--- config.mk ---
export PLATFORM = ihp-sg13g2
export DESIGN_NAME = hard_limiter_v2
export DESIGN_NICKNAME = d
export VERILOG_FILES = /design/src/rtl/hard_limiter_pkg.sv /design/src/rtl/hl_skid_buffer.sv /design/src/rtl/hard_limiter_v2.sv
export SDC_FILE = /design/constraint.sdc
export NUM_CORES = 1
export LEC_CHECK = 0
export BUFFER_PORTS_ARGS = -buffer_cell sg13g2_buf_2
export CORE_MARGIN = 20
export CORE_UTILIZATION = 40
export DETAILED_ROUTE_END_ITERATION = 6
export PLACE_DENSITY = 0.67
export SLEW_MARGIN = 0
export SYNTH_ARGS = -nofsm -noshare
export SYNTH_HDL_FRONTEND = slang
export SYNTH_SLANG_ARGS = --single-unit
--- constraint.sdc ---
create_clock -name clock -period 4.3 [get_ports clock]
set_input_delay 0.86 -clock clock [delete_from_list [all_inputs] [get_ports clock]]
set_output_delay 0.86 -clock clock [all_outputs]
set_load 0.02 [all_outputs]
--- src/rtl/hard_limiter_pkg.sv ---
`default_nettype none
// +----------------------------------------------------------------------+
// | hard_limiter_pkg : shared types and error codes for the hard limiter |
// | Revision 2.0                                                         |
// +----------------------------------------------------------------------+
package hard_limiter_pkg;

   typedef enum logic [1:0] {
      BYPASS = 2'd0,
      CLAMP  = 2'd1,
      FLAG   = 2'd2,
      RSVD   = 2'd3
   } LIMIT_MODE_T;

   typedef enum logic [1:0] {
      INBOUND   = 2'd0,
      BELOW_MIN = 2'd1,
      ABOVE_MAX = 2'd2,
      INVALID   = 2'd3
   } SIGNAL_CASE_T;

   typedef enum logic [1:0] {
      EMPTY = 2'd0,
      ONE   = 2'd1,
      FULL  = 2'd2
   } SKID_STATE_T;

   localparam logic [1:0] ERR_NONE        = 2'b00;
   localparam logic [1:0] ERR_LIMIT_FAULT = 2'b11;

endpackage
`default_nettype wire

--- src/rtl/hl_skid_buffer.sv ---
`default_nettype none
// +----------------------------------------------------------------------+
// | hl_skid_buffer : 2-entry output skid buffer, head entry drives out   |
// | Revision 2.0                                                         |
// +----------------------------------------------------------------------+
module hl_skid_buffer #(
   parameter int PAYLOAD_W = 18
) (
   input  logic                 clock,
   input  logic                 reset,
   input  logic                 push,
   input  logic [PAYLOAD_W-1:0] push_data,
   output logic                 space,
   output logic                 out_valid,
   output logic [PAYLOAD_W-1:0] out_data,
   input  logic                 out_ready
);
   import hard_limiter_pkg::*;

   SKID_STATE_T          state_q, state_d;
   logic [PAYLOAD_W-1:0] head_q, head_d;
   logic [PAYLOAD_W-1:0] tail_q, tail_d;
   logic                 w_pop;

   assign w_pop     = (state_q != EMPTY) && out_ready;
   assign space     = (state_q != FULL);
   assign out_valid = (state_q != EMPTY);
   assign out_data  = head_q;

   always_comb begin
      state_d = state_q;
      head_d  = head_q;
      tail_d  = tail_q;
      case (state_q)
         EMPTY: begin
            if (push) begin
               state_d = ONE;
               head_d  = push_data;
            end
         end
         ONE: begin
            if (push && w_pop) begin
               head_d = push_data;
            end else if (push) begin
               state_d = FULL;
               tail_d  = push_data;
            end else if (w_pop) begin
               state_d = EMPTY;
            end
         end
         FULL: begin
            // Upstream is stalled here, so only a pop can move the buffer.
            if (w_pop) begin
               state_d = ONE;
               head_d  = tail_q;
            end
         end
         default: state_d = EMPTY;
      endcase
   end

   always_ff @(posedge clock) begin
      if (reset) begin
         state_q <= EMPTY;
         head_q  <= '0;
         tail_q  <= '0;
      end else begin
         state_q <= state_d;
         head_q  <= head_d;
         tail_q  <= tail_d;
      end
   end

endmodule
`default_nettype wire

--- src/rtl/hard_limiter_v2.sv ---
`default_nettype none
// +----------------------------------------------------------------------+
// | hard_limiter_v2 : mode-selectable sample limiter with clip stats     |
// | Revision 2.0                                                         |
// +----------------------------------------------------------------------+
module hard_limiter_v2 #(
   parameter int DATA_W       = 16,
   parameter int CNT_W        = 16,
   parameter int MODE_DEFAULT = 1
) (
   input  logic                  clock,
   input  logic                  reset,
   input  logic [2*DATA_W-1:0]   limbuff_data,
   input  logic                  limbuff_valid,
   input  logic                  iter_input_enable,
   input  logic [1:0]            mode_in,
   input  logic                  mode_load,
   input  logic [DATA_W-1:0]     fir_data,
   input  logic                  fir_valid,
   input  logic [1:0]            fir_error,
   output logic                  fir_ready,
   output logic [DATA_W-1:0]     out_data,
   output logic                  out_valid,
   output logic [1:0]            out_error,
   input  logic                  out_ready,
   input  logic                  cnt_clear,
   output logic [CNT_W-1:0]      clip_below_cnt,
   output logic [CNT_W-1:0]      clip_above_cnt,
   output logic                  limit_fault
);
   import hard_limiter_pkg::*;

   localparam int               PAYLOAD_W = DATA_W + 2;
   localparam logic [CNT_W-1:0] CNT_MAX   = '1;
   localparam LIMIT_MODE_T      MODE_RST  = LIMIT_MODE_T'(MODE_DEFAULT[1:0]);

   LIMIT_MODE_T              mode_q, mode_d;
   logic [CNT_W-1:0]         below_cnt_q, below_cnt_d;
   logic [CNT_W-1:0]         above_cnt_q, above_cnt_d;
   logic                     limit_fault_q, limit_fault_d;

   logic signed [DATA_W-1:0] w_max, w_min, w_sample, w_data;
   logic [1:0]               w_error, w_flag;
   SIGNAL_CASE_T             w_case;
   logic                     w_space, w_accept, w_count;
   logic [PAYLOAD_W-1:0]     w_out_payload;

   assign w_max    = limbuff_data[2*DATA_W-1:DATA_W];
   assign w_min    = limbuff_data[DATA_W-1:0];
   assign w_sample = fir_data;

   assign fir_ready = w_space & limbuff_valid & iter_input_enable & ~reset;
   assign w_accept  = fir_valid & fir_ready;

   always_comb begin
      if (w_min > w_max)         w_case = INVALID;
      else if (w_sample < w_min) w_case = BELOW_MIN;
      else if (w_sample > w_max) w_case = ABOVE_MAX;
      else                       w_case = INBOUND;
   end

   always_comb begin
      w_data  = w_sample;
      w_error = fir_error;
      case (w_case)
         BELOW_MIN: w_flag = 2'b01;
         ABOVE_MAX: w_flag = 2'b10;
         default:   w_flag = ERR_NONE;
      endcase
      if (w_case == INVALID) begin
         w_error = ERR_LIMIT_FAULT;
      end else begin
         case (mode_q)
            BYPASS:  w_error = fir_error;
            FLAG:    w_error = fir_error | w_flag;
            default: begin
               if (w_case == BELOW_MIN)      w_data = w_min;
               else if (w_case == ABOVE_MAX) w_data = w_max;
            end
         endcase
      end
   end

   always_comb begin
      mode_d        = mode_load ? LIMIT_MODE_T'(mode_in) : mode_q;
      below_cnt_d   = below_cnt_q;
      above_cnt_d   = above_cnt_q;
      limit_fault_d = limit_fault_q;
      w_count       = w_accept && (mode_q != BYPASS);
      if (w_accept && (w_case == INVALID))
         limit_fault_d = 1'b1;
      if (w_count && (w_case == BELOW_MIN) && (below_cnt_q != CNT_MAX))
         below_cnt_d = below_cnt_q + CNT_W'(1);
      if (w_count && (w_case == ABOVE_MAX) && (above_cnt_q != CNT_MAX))
         above_cnt_d = above_cnt_q + CNT_W'(1);
      // Clear wins over a same-cycle increment or fault.
      if (cnt_clear) begin
         below_cnt_d   = '0;
         above_cnt_d   = '0;
         limit_fault_d = 1'b0;
      end
   end

   always_ff @(posedge clock) begin
      if (reset) begin
         mode_q        <= MODE_RST;
         below_cnt_q   <= '0;
         above_cnt_q   <= '0;
         limit_fault_q <= 1'b0;
      end else begin
         mode_q        <= mode_d;
         below_cnt_q   <= below_cnt_d;
         above_cnt_q   <= above_cnt_d;
         limit_fault_q <= limit_fault_d;
      end
   end

   hl_skid_buffer #(
      .PAYLOAD_W (PAYLOAD_W)
   ) u_skid (
      .clock     (clock),
      .reset     (reset),
      .push      (w_accept),
      .push_data ({w_error, w_data}),
      .space     (w_space),
      .out_valid (out_valid),
      .out_data  (w_out_payload),
      .out_ready (out_ready)
   );

   assign out_data       = w_out_payload[DATA_W-1:0];
   assign out_error      = w_out_payload[PAYLOAD_W-1:DATA_W];
   assign clip_below_cnt = below_cnt_q;
   assign clip_above_cnt = above_cnt_q;
   assign limit_fault    = limit_fault_q;

endmodule
`default_nettype wire

## Yosys cells after proc, flatten, opt, wreduce, memory -nomap -nowiden

Cells that the tools add are included.

| storage, ports and cells | value |
|---|---|
| register bits after elaboration | 73 |
| input port bits | 60 |

| operators by class | value |
|---|---|
| $add $sub $neg | 2 |
| order comparisons | 3 |
| equal/unequal tests | 14 |
| multiplexer cells | 20 |
| bitwise logic cells | 7 |
| reductions and logical operators | 18 |

Operator list:

| kind | count |
|---|---|
| 16-bit two-way mux | 4 |
| 18-bit two-way mux | 3 |
| 18-bit case mux with 3 select lines | 1 |
| 16-bit by 1-bit adder with 16-bit output (second input constant) | 2 |
| 16-bit > comparator | 2 |
| 16-bit != test (second input constant) | 2 |
| 2-bit two-way mux | 10 |
| 16-bit < comparator | 1 |
| 2-bit equality test (second input constant) | 4 |
| 1-bit logical AND | 8 |
| 4-bit AND reduction | 2 |
| 2-bit by 1-bit != test with 1-bit output (second input constant) | 3 |
| 2-bit case mux with 3 select lines | 1 |
| 1-bit bitwise AND | 4 |
| 2-bit by 1-bit equality test with 1-bit output (second input constant) | 2 |
| 2-bit zero test | 2 |
| 2-bit != test (second input constant) | 2 |
| 2-bit case mux with 2 select lines | 1 |
| 2-bit nonzero test | 2 |
| 2-bit OR reduction | 2 |
| 3-bit by 1-bit != test with 1-bit output (second input constant) | 1 |
| 3-bit AND reduction | 1 |
| 3-bit nonzero test | 1 |
| 1-bit NOT | 2 |
| 2-bit OR | 1 |

## Logic depth before layout (Yosys ltp)

Gate-level depths: netlist (run 1).

| depth | value |
|---|---|
| depth in word-level cells | 11 |
| mapped depth | 13 |

## By module

From an unflattened synthesis (run 1), not the netlist that was laid out.

| second synthesis, totals | value |
|---|---|
| cell total of the unflattened synthesis | 729 |
| area total of the unflattened synthesis | 10367.0 µm² |

Modules (own cells, without submodules):

| module | instances | cells an instance | area an instance (µm²) | seq. area each (µm²) |
|---|---|---|---|---|
| hard_limiter_v2 | 1 | 533 | 6680.2 | 1714.6 |
| hl_skid_buffer | 1 | 196 | 3686.8 | 1861.6 |

## Worst setup path before layout (run 1)

Ideal clock, no wire load.

| path | value |
|---|---|
| kind | in2reg |
| from | input port limbuff_data[18] |
| to | register u_skid.head_q[15], in the netlist u_skid.out_data[15] |
| setup time | 117 ps |
| arrival | 2381 ps |
| setup slack | 1802 ps |
| stages | 13 |
| cell sequence | buf_2 nand2b_1 nand4_1 or4_1 and3_1 a221oi_1 o21ai_1 buf_4 a21o_1 buf_2 buf_2 a221oi_1 a21o_1 |

| on the way | value |
|---|---|
| cells in the longest elaborated chain, start to end | 11 |
| elaborated cells between the ends (all ways) | 15 |
| those cells by class | order compare: 2; eq/ne: 3; mux: 10 |

Ends and longest elaborated chain:

| element | line | text |
|---|---|---|
| start: declaration | hard_limiter_v2.sv:13 | `input logic [2*DATA_W-1:0] limbuff_data,` |
| 16-bit > comparator | hard_limiter_v2.sv:58 | `else if (w_sample > w_max) w_case = ABOVE_MAX;` |
| 2-bit two-way mux | hard_limiter_v2.sv:58 |  |
| 2-bit two-way mux | hard_limiter_v2.sv:57 | `else if (w_sample < w_min) w_case = BELOW_MIN;` |
| 2-bit two-way mux (*) | hard_limiter_v2.sv:56 | `if (w_min > w_max) w_case = INVALID;` |
| 2-bit equality test | hard_limiter_v2.sv:78 | `else if (w_case == ABOVE_MAX) w_data = w_max;` |
| 16-bit two-way mux | hard_limiter_v2.sv:78 |  |
| 16-bit two-way mux | hard_limiter_v2.sv:77 | `if (w_case == BELOW_MIN) w_data = w_min;` |
| 16-bit two-way mux | hard_limiter_v2.sv:73 | `case (mode_q)` |
| 16-bit two-way mux (*) | hard_limiter_v2.sv:70 | `if (w_case == INVALID) begin` |
| 18-bit two-way mux, on equally long branches | hl_skid_buffer.sv:42, hl_skid_buffer.sv:36 |  |
| 18-bit case mux with 3 select lines (*) | hl_skid_buffer.sv:34 | `case (state_q)` |
| end signal: assignment | hl_skid_buffer.sv:65 | `head_q <= '0;` |
| end signal: assignment | hl_skid_buffer.sv:69 | `head_q <= head_d;` |
| end: declaration | hl_skid_buffer.sv:21 | `logic [PAYLOAD_W-1:0] head_q, head_d;` |

Every way passes the cells marked *; elsewhere a longest branch is shown, timed or not. The select of a mux whose other input is x is not followed.
A chain may end at the register's enable or synchronous reset.

## Final worst setup path (run 1)

| path | value |
|---|---|
| from | input port fir_data[12] |
| to | register u_skid.tail_q[7] |

| on the way | value |
|---|---|
| cells in the longest elaborated chain, start to end | 9 |
| elaborated cells between the ends (all ways) | 12 |
| those cells by class | order compare: 2; eq/ne: 3; mux: 7 |

Ends and longest elaborated chain:

| element | line | text |
|---|---|---|
| start: declaration | hard_limiter_v2.sv:18 | `input logic [DATA_W-1:0] fir_data,` |
| 16-bit > comparator | hard_limiter_v2.sv:58 |  |
| 2-bit two-way mux | hard_limiter_v2.sv:58 |  |
| 2-bit two-way mux (*) | hard_limiter_v2.sv:57 |  |
| 2-bit two-way mux (*) | hard_limiter_v2.sv:56 |  |
| 2-bit equality test | hard_limiter_v2.sv:78 |  |
| 16-bit two-way mux | hard_limiter_v2.sv:78 |  |
| 16-bit two-way mux | hard_limiter_v2.sv:77 |  |
| 16-bit two-way mux | hard_limiter_v2.sv:73 |  |
| 16-bit two-way mux (*) | hard_limiter_v2.sv:70 |  |
| end signal: assignment | hl_skid_buffer.sv:70 | `tail_q <= tail_d;` |
| end: declaration | hl_skid_buffer.sv:22 | `logic [PAYLOAD_W-1:0] tail_q, tail_d;` |

Every way passes the cells marked *; elsewhere a longest branch is shown, timed or not.

==> summary.md, run 1 <==
| Metric | Value |
|---|---|
| Top Ports | `113` |
| Synth warnings | `1` |
| Failing checks | `fanout limit` |
| Post-synth cell types | `32` |
| CP max stage delay | `0.34 ns` |
| Diode count | `0` |
| Final setup fails | `0` |
| Critical Path End Type | `flop` |
| Switching Power | `0.3614 mW` |
| Sink Count | `73` |
| Nets | `934` |
| Longest Clk Path Bufs | `2` |
| Top cell type's share of synthesized area | `37.91%` |
| Synthesized flop and latch total | `73` |
| Register area share after synthesis | `37.91%` |
| Critical path class | `input port to flop` |
| Worst Max-Slew Pin Slew | `0.5816 ns` |
| Largest net degree at the start of global routing | `17` |
| First-pass GRT wire length | `33000 um` |
| Status | `complete, but fails checks` |
| Syn Area/Cell | `13.85 um^2` |
| Period utilization | `62.67%` |
| Layout Utilization | `51.52%` |
| Drt via density | `5.739` |
| Post-synth top area cell | `dfrbpq_1` |
| Filler cells | `1376` |
| Die area | `37470 um^2` |
| Min-Delay Endpoint | `limit_fault` |
| Post-Route Skew | `0.003863 ns` |
| Fin. Hold Viols | `0` |
| Largest cells by area after synthesis | `dfrbpq_1 38%, o21ai_1 5.9%, a21oi_1 4.1%` |
| Commonest non-fill, non-tap cell in the layout | `buf_2` |
| Worst R2R Path Depth | `10` |
| Cell area after synthesis | `9433 um^2` |
| Slew Viols, Final | `0` |
| Max-cap violations | `0` |
| Hold WC Path Type | `flop to flop` |
| # Taps | `0` |
| CTS root buffer | `buf_8` |
| Area Growth Syn to Fin | `23.27%` |
| DR DRC count | `0` |
| Worst hold path startpoint | `limit_fault` |
| Max-fanout violation count | `1` |
| Startpoint Class | `input port` |
| Comb pwr share | `10.5%` |
| Crit-path max FO | `7` |
| Clock-pin slew on the worst setup and hold paths | `0.03 ns` |
| Final WL | `21390 um` |
| CP max stage cell | `nand4_1` |
| Max-slew headroom | `76.80%` |
| Final HPWL DP | `17620 um` |
| Initial antenna violation count | `0` |
| GRT Util Overall | `7.717%` |
| Routed via count | `5045` |
| Post-route minimum period | `2.695 ns` |
| Hold_buf cts | `0` |
| Req. time, crit path | `4.47 ns` |
| Syn Inst Count | `681` |
| Initial drt markers | `340` |
| Sequential share of power | `48.5%` |
| Routed Antenna Nets | `0` |
| Critical R2R Launch | `u_skid.state_q[1]` |
| Most frequent cells in the layout | `112 x buf_2, 73 x dfrbpq_1, 73 x tiehi, 61 x o21ai_1, 60 x inv_1` |
| PD cells | `165.7 nW/um^2` |
| Vias in the first global route | `5068` |
| Post-CTS resize count | `0` |
| F_max | `0.3711 GHz` |
| Sw Ratio | `18.76%` |
| Port Buffers | `112` |
| Reg2reg end | `u_skid.out_data[14]` |
| Inserted Clock Buffers | `17` |
| Worst-Skew Late Latency | `0.29 ns` |
| Peak supply drop | `0.001419 V` |
| Wire length per cell | `24.33 um` |
| Placement row count | `39` |
| # Post-CTS Setup Buffers | `0` |
| Initial Util | `41.79%` |
| Arr. time, crit path | `2.86 ns` |
| Chip width | `193.6 um` |
| Core Area | `22570 um^2` |
| Global route overflow | `0` |
| Share of layout cells above drive strength 1 | `15.13%` |
| Post-route setup TNS | `0 ns` |
| Die height | `193.6 um` |
| Setup repair after global routing missed its margin | `no` |
| Critical path, cell by cell | `buf_2 > inv_1 > a221oi_1 > nand4_1 > nor4_2 > buf_1 > or2_1 > a21o_1 > buf_1 > a21o_1 > o21ai_1` |
| Leak Pwr | `730.1 nW` |
| Clock power share | `41.0%` |
| Reg-to-reg slack, setup | `2.31 ns` |
| CTS tree | `done` |
| WHS Path Cells | `2` |
| CTS H-tree depth | `4` |
| Synth Flop Type | `dfrbpq_1` |
| Int Power | `1.565 mW` |
| First-pass DRT Iterations | `5` |
| Final GP Congestion | `0.5442` |
==> logic make-up after synthesis <==
| kind of cell | after synthesis | synth area share [%] |
|---|---|---|
| multiplexers | 9 | 1.731 |
| flip-flops | 73 | 37.91 |
| AND/OR/NAND/NOR | 306 | 30.47 |
| other | 1 | 0.07694 |
| AO/OA/AOI/OAI | 154 | 16.90 |
| buffers and inverters | 103 | 7.521 |
| XOR/XNOR | 35 | 5.386 |
==> power groups by stage <==
stage	clock network (mW)	logic, mW	registers (mW)
2_1_floorplan	0	0.129	0.946
3_3_place_gp	0	0.201	0.942
3_5_place_dp	0	0.200	0.942
4_1_cts	0.802	0.201	0.934
5_1_grt	0.832	0.224	0.935
6_report	0.791	0.202	0.934
==> cell type report <==
class,instances,area (um^2),area share [%]
Clock inverter,7,38.10,0.3277
Sequential cell,73,3576,30.75
Tie cell,73,529.8,4.556
Multi-Input combinational cell,504,5140,44.20
Clock buffer,17,749.3,6.444
Timing Repair Buffer,152,1306,11.23
Inverter,53,288.5,2.481
==> Yosys cell counts, drive strengths merged (19+ instances only) <==
master / number
nand2b: 30
xnor2: 26
nor3: 27
buf: 50
a221oi: 20
nand2: 50
nor2: 50
dfrbpq: 73
inv: 53
nor2b: 33
o21ai: 61
a21oi: 43
nand3: 29
a21o: 19
==> critical path, delay by kind of cell <==
kind                   cells  cell delay, ns
buffers and inverters      4            0.56
AO/OA/AOI/OAI              4            0.66
AND/OR/NAND/NOR            3            0.79
==> flip-flops by register name, indices dropped and copies added, names as in the netlist <==
name	flops
u_skid.tail_q	18
u_skid.state_q	2
mode_q	2
clip_above_cnt	16
u_skid.out_data	18
clip_below_cnt	16
limit_fault	1
==> through the flow <==
stage,hold slack [ns],std cells,power (mW),instance area [um^2],worst slack (ns)
final,0.2834,879,1.927,11630,1.605
after CTS,0.2865,879,1.937,11630,1.639
after global routing,0.2990,879,1.990,11630,1.466
after floorplan,0.2651,753,1.074,9956,1.802
after detailed placement,0.2782,855,1.143,10840,1.326
after global placement,0.2744,855,1.143,10840,1.285
==> how the worst max path moves through the flow <==
| stage | from | end | slack, ns | cells after the start |
|---|---|---|---|---|
| 2_1_floorplan | limbuff_data[18] | u_skid.out_data[15] | 1.80 | 13 |
| 3_3_place_gp | fir_data[13] | u_skid.tail_q[7] | 1.29 | 11 |
| 3_5_place_dp | fir_data[12] | u_skid.tail_q[7] | 1.33 | 11 |
| 4_1_cts | fir_data[12] | u_skid.tail_q[7] | 1.64 | 11 |
| 5_1_grt | fir_data[12] | u_skid.tail_q[7] | 1.47 | 11 |
| 6_report | fir_data[12] | u_skid.tail_q[7] | 1.61 | 11 |
==> metal layers <==
| metal | GRT usage, % | routed length (um) | vias to the layer above |
|---|---|---|---|
| Metal5 | 0 | 3 | - |
| Metal4 | 0 | 451 | 2 |
| Metal2 | 19.28 | 11210 | 2229 |
| Metal1 | - | - | 2730 |
| Metal3 | 12.33 | 9726 | 84 |
No activity file was read; power rests on OpenSTA's default activity.
==> run 2: changes to the inputs <==
==> constraint.sdc (replaced) <==
create_clock -name clock -period 2.8 [get_ports clock]
set_input_delay 0.56 -clock clock [delete_from_list [all_inputs] [get_ports clock]]
set_output_delay 0.56 -clock clock [all_outputs]
set_load 0.02 [all_outputs]
==> summary.md, run 2 (synthesis gave the netlist of run 1 again) <==
| Metric | Value |
|---|---|
| Sw Ratio | `18.83%` |
| Sequential share of power | `48.4%` |
| Post-DP Area | `10870 um^2` |
| Top Ports | `113` |
| Metal4 WL | `574 um` |
| Slew Viols, Final | `0` |
| Die height | `193.6 um` |
| GRT Util Overall | `7.749%` |
| Req. time, crit path | `2.98 ns` |
| Longest Clk Path Bufs | `2` |
| Hold Slack | `0.2865 ns` |
| Top delay family on crit path | `simple AND/OR/NAND/NOR gates` |
| Share of layout cells above drive strength 1 | `15.18%` |
| F_max | `0.4562 GHz` |
| Clock-pin slew on the worst setup and hold paths | `0.03 ns` |
| Leak Pwr | `731.8 nW` |
| Initial drt markers | `261` |
| First-pass DRT Iterations | `4` |
| Peak supply drop | `0.006025 V` |
| Wire length per cell | `24.51 um` |
| Routed via count | `5117` |
| Worst Max-Slew Pin Slew | `0.3154 ns` |
| Routed Antenna Nets | `0` |
| DR DRC count | `0` |
| CP max stage cell | `nor4_1` |
| Filler cells | `1353` |
| Switching Power | `0.5580 mW` |
| Largest net degree at the start of global routing | `17` |
| # Post-CTS Setup Buffers | `0` |
| Final instance area | `11660 um^2` |
| Worst-Skew Late Latency | `0.30 ns` |
| Comb pwr share | `10.5%` |
| Metal2 WL | `11300 um` |
| Chip width | `193.6 um` |
| CTS H-tree depth | `4` |
| Critical Path End Type | `flop` |
| Max-cap violations | `0` |
| Most frequent cells in the layout | `113 x buf_2, 73 x dfrbpq_1, 73 x tiehi, 61 x o21ai_1, 60 x inv_1` |
| Initial antenna violation count | `0` |
| Period utilization | `78.29%` |
| Die area | `37470 um^2` |
| Critical path, cell by cell | `buf_2 > xor2_1 > nor4_1 > and4_1 > and3_1 > a221oi_1 > o21ai_1 > buf_1 > buf_1 > nor3_1 > a221oi_1 > a21o_1` |
| Clock power share | `41.1%` |
| Metal3 WL post-DR | `9767 um` |
| Placement row count | `39` |
| Setup repair after global routing missed its margin | `no` |
| Max-fanout violation count | `1` |
| Hold_buf cts | `0` |
| Max-slew headroom | `87.42%` |
| Core Area | `22570 um^2` |
| CTS tree | `done` |
| Global route overflow | `0` |
| Failing checks | `fanout limit` |
| Final setup fails | `0` |
| Final HPWL DP | `17790 um` |
| Final WL | `21640 um` |
| Post-route setup TNS | `0 ns` |
| Buf/Inv on CP | `3` |
| Nets | `938` |
| Post-CTS resize count | `0` |
| Port Buffers | `112` |
| Inserted Clock Buffers | `17` |
| Fin. Hold Viols | `0` |
| Vias in the first global route | `5188` |
| CTS root buffer | `buf_8` |
| Layout Utilization | `51.65%` |
| Area Growth Syn to Fin | `23.60%` |
| Hold WC Path Type | `flop to flop` |
| CP max stage delay | `0.25 ns` |
| Critical path class | `input port to flop` |
| Arr. time, crit path | `2.37 ns` |
| Crit-path max FO | `7` |
| First-pass GRT wire length | `33290 um` |
| Drt via density | `5.795` |
| Int Power | `2.405 mW` |
| Power Total | `2.964 mW` |
| # Taps | `0` |
| Initial Util | `41.79%` |
| Post-route minimum period | `2.192 ns` |
| PD cells | `254.2 nW/um^2` |
| Final GP Congestion | `0.5485` |
| Commonest non-fill, non-tap cell in the layout | `buf_2` |
| Diode count | `0` |
| Post-Route Skew | `0.004736 ns` |
| Sink Count | `73` |
| Startpoint Class | `input port` |
| Status | `complete, but fails checks` |
run 2: tightest hold or removal path: stages (launching register included):
cell,delay (ns)
dfrbpq_1,0.17
a21oi_1,0.05
nor2_1,0.03
run 2: worst paths after layout:
path,from,endpoint,slack [ns],cells after the start
min reg2reg,limit_fault,limit_fault,0.29,2
max reg2reg,u_skid.state_q[1],u_skid.out_data[10],0.82,12
min,limit_fault,limit_fault,0.29,2
max,limbuff_data[13],u_skid.out_data[10],0.61,12
run 2: per-stage QoR:
step / std cells / worst slack, ns
finish: 883 / 0.6078
global route: 883 / 0.4871
CTS: 883 / 0.6255
detailed placement: 859 / 0.3208
global placement: 859 / 0.3456
floorplan: 753 / 0.6020
run 2: power by group through the flow:
stage / registers (mW) / logic [mW] / clock network (mW)
6_report: 1.43 / 0.312 / 1.22
5_1_grt: 1.44 / 0.347 / 1.28
4_1_cts: 1.43 / 0.312 / 1.24
3_5_place_dp: 1.45 / 0.310 / 0
3_3_place_gp: 1.45 / 0.310 / 0
2_1_floorplan: 1.45 / 0.197 / 0
run 2: area by class of cell:
cell class / count / area [um^2] / share of cell area, %
Multi-Input combinational cell: 504 / 5140 / 44.09
Clock inverter: 7 / 38.10 / 0.3268
Inverter: 53 / 288.5 / 2.474
Timing Repair Buffer: 156 / 1337 / 11.47
Tie cell: 73 / 529.8 / 4.544
Sequential cell: 73 / 3576 / 30.67
Clock buffer: 17 / 749.3 / 6.427
run 2: routing by layer:
metal,share of wire [%],GRT usage (%)
Metal3,45,12.63
Metal5,0,0
Metal2,52,19.00
Metal4,2.7,0.04797
==> run 3: changes to the inputs <==
--- a/config.mk
+++ b/config.mk
@@ -9,7 +9,7 @@
 export CORE_MARGIN = 20
 export CORE_UTILIZATION = 40
 export DETAILED_ROUTE_END_ITERATION = 6
-export PLACE_DENSITY = 0.67
+export PLACE_DENSITY = 0.69
 export SLEW_MARGIN = 0
 export SYNTH_ARGS = -nofsm -noshare
 export SYNTH_HDL_FRONTEND = slang
==> constraint.sdc (replaced) <==
create_clock -name clock -period 1.98 [get_ports clock]
set_input_delay 0.396 -clock clock [delete_from_list [all_inputs] [get_ports clock]]
set_output_delay 0.396 -clock clock [all_outputs]
set_load 0.02 [all_outputs]
==> summary.md, run 3 (synthesis gave the netlist of run 1 again) <==
| Metric | Value |
|---|---|
| Fin. Hold Viols | `0` |
| Initial Util | `41.79%` |
| Chip width | `193.6 um` |
| Buf/Inv on CP | `6` |
| Clock-pin slew on the worst setup and hold paths | `0.03 ns` |
| CP max stage delay | `0.15 ns` |
| Worst hold path startpoint | `u_skid.tail_q[0]` |
| Placement row count | `39` |
| Status | `complete, but fails checks` |
| Sw Ratio | `19.24%` |
| CP max stage cell | `o21ai_1` |
| Top Ports | `113` |
| Final setup fails | `0` |
| Worst-Skew Late Latency | `0.30 ns` |
| Share of layout cells above drive strength 1 | `17.32%` |
| Post-route minimum period | `1.906 ns` |
| Die height | `193.6 um` |
| Leak Pwr | `668.6 nW` |
| Vias in the first global route | `5820` |
| Req. time, crit path | `2.16 ns` |
| CP startpoint | `limbuff_data[13]` |
| First-pass GRT wire length | `36210 um` |
| Hold WC Path Type | `flop to flop` |
| Commonest non-fill, non-tap cell in the layout | `buf_1` |
| Arr. time, crit path | `2.08 ns` |
| Metal2 WL | `12340 um` |
| Max-fanout violation count | `1` |
| Metal3 WL post-DR | `10510 um` |
| Failing checks | `fanout limit` |
| CTS root buffer | `buf_8` |
| Metal4 WL | `676 um` |
| Period utilization | `96.26%` |
| Drt via density | `5.504` |
| Worst Max-Slew Pin Slew | `0.2432 ns` |
| CTS tree | `done` |
| Top delay family on crit path | `buffers and inverters` |
| Post-route setup TNS | `0 ns` |
| Initial drt markers | `347` |
| Power Total | `4.311 mW` |
| Critical path class | `input port to flop` |
| Crit-path max FO | `4` |
| Hold Slack | `0.2846 ns` |
| Sequential share of power | `47.1%` |
| Nets | `1077` |
| Reg-to-reg slack, setup | `0.18 ns` |
| Largest net degree at the start of global routing | `17` |
| Final WL | `23530 um` |
| Port Buffers | `112` |
| Final GP Congestion | `0.5441` |
| Int Power | `3.481 mW` |
| Most frequent cells in the layout | `147 x buf_1, 136 x buf_2, 73 x dfrbpq_1, 73 x tiehi, 61 x o21ai_1` |
| Routed via count | `5625` |
| Switching Power | `0.8292 mW` |
| Final instance area | `12920 um^2` |
| Crit path top cell by count | `buf_2` |
| Critical Path End Type | `flop` |
| Area Growth Syn to Fin | `36.99%` |
| Post-DP Area | `11980 um^2` |
| Initial antenna violation count | `0` |
| First-pass DRT Iterations | `4` |
| Layout Utilization | `57.25%` |
| Die area | `37470 um^2` |
| # Taps | `0` |
| Max-cap violations | `0` |
| CTS H-tree depth | `4` |
| Startpoint Class | `input port` |
| PD cells | `333.6 nW/um^2` |
| DR DRC count | `0` |
| Wire length per cell | `23.02 um` |
| Inserted Clock Buffers | `17` |
| Global route overflow | `0` |
| Diode count | `0` |
| Post-Route Skew | `0.006114 ns` |
| Final HPWL DP | `19270 um` |
| Clock power share | `40.2%` |
| Core Area | `22570 um^2` |
| Critical path, cell by cell | `buf_2 > buf_2 > nand2b_1 > o21ai_1 > a221oi_1 > buf_1 > a221oi_1 > buf_2 > nand3b_1 > buf_4 > nor3_2 > buf_1 > nand3_1 > mux2_1` |
| Comb pwr share | `12.8%` |
| Critical R2R Launch | `clip_below_cnt[0]` |
| Setup repair after global routing missed its margin | `yes` |
| Peak supply drop | `0.01096 V` |
| F_max | `0.5247 GHz` |
| GRT Util Overall | `8.409%` |
| Slew Viols, Final | `0` |
| Longest Clk Path Bufs | `2` |
| Routed Antenna Nets | `0` |
| Max-slew headroom | `90.30%` |
| Sink Count | `73` |
-- run 3: cell count changes in the layout (fill, tap and decap cells not counted), moves of 2 or more --
cell,before,now
buf_4,0,3
nor4_2,1,3
buf_8,1,10
nor2b_2,0,2
buf_1,43,147
buf_2,113,136
nor2b_1,33,31
nor4_1,13,11
-- run 3: power groups by stage --
stage               Combinational, mW  Clock, mW  Sequential, mW
floorplan                       0.289          0            2.05
global route                    0.604       1.82            2.03
global placement                0.521          0            2.05
CTS                             0.530       1.76            2.03
finish                          0.550       1.73            2.03
detailed placement              0.527          0            2.05
-- run 3: final cells by class --
type	instances	area [um^2]
fillers	1314	9651
multi-input cells	504	5182
flip-flops and latches	73	3576
repair buffers	295	2556
clock buffers	17	749.3
tie cells	73	529.8
inverters	53	290.3
clock inverters	7	38.10
-- run 3: metal layers --
layer / part of all wire [%] / global-route usage [%]
Metal2: 52 / 20.72
Metal3: 45 / 13.66
Metal4: 2.9 / 0
Metal5: 0 / 0
-- run 3: path summary, 6_finish.rpt --
kind	depth (start not counted)	endpoint
hold reg to reg	2	u_skid.tail_q[0]
hold / removal	2	u_skid.tail_q[0]
setup reg to reg	10	clip_below_cnt[7]
setup / recovery	14	clip_above_cnt[13]
-- run 3: what timing repair did --
| item | CTS | global route |
|---|---|---|
| endpoints found under the setup margin | 10 | 43 |
| gates resized for setup | 0 | 15 |
| hold buffers | 0 | 0 |
| pin swaps | 1 | 19 |
| setup buffers | 1 | 9 |
-- run 3: per-stage QoR --
stage | setup WS, ns | instances
2_1_floorplan | -0.01943 | 753
3_3_place_gp | -0.3469 | 990
3_5_place_dp | -0.3551 | 990
4_1_cts | 0.006848 | 1015
5_1_grt | -0.06357 | 1022
6_report | 0.07399 | 1022
-- run 3: worst reg2reg max path: stages (launching register included) --
cell	delay, ns
dfrbpq_1	0.24
nand2_1	0.12
nor3_1	0.21
nand4_1	0.27
nor2_1	0.15
and3_1	0.16
a21o_1	0.15
or3_1	0.11
buf_2	0.12
xnor2_1	0.10
nor2_1	0.04
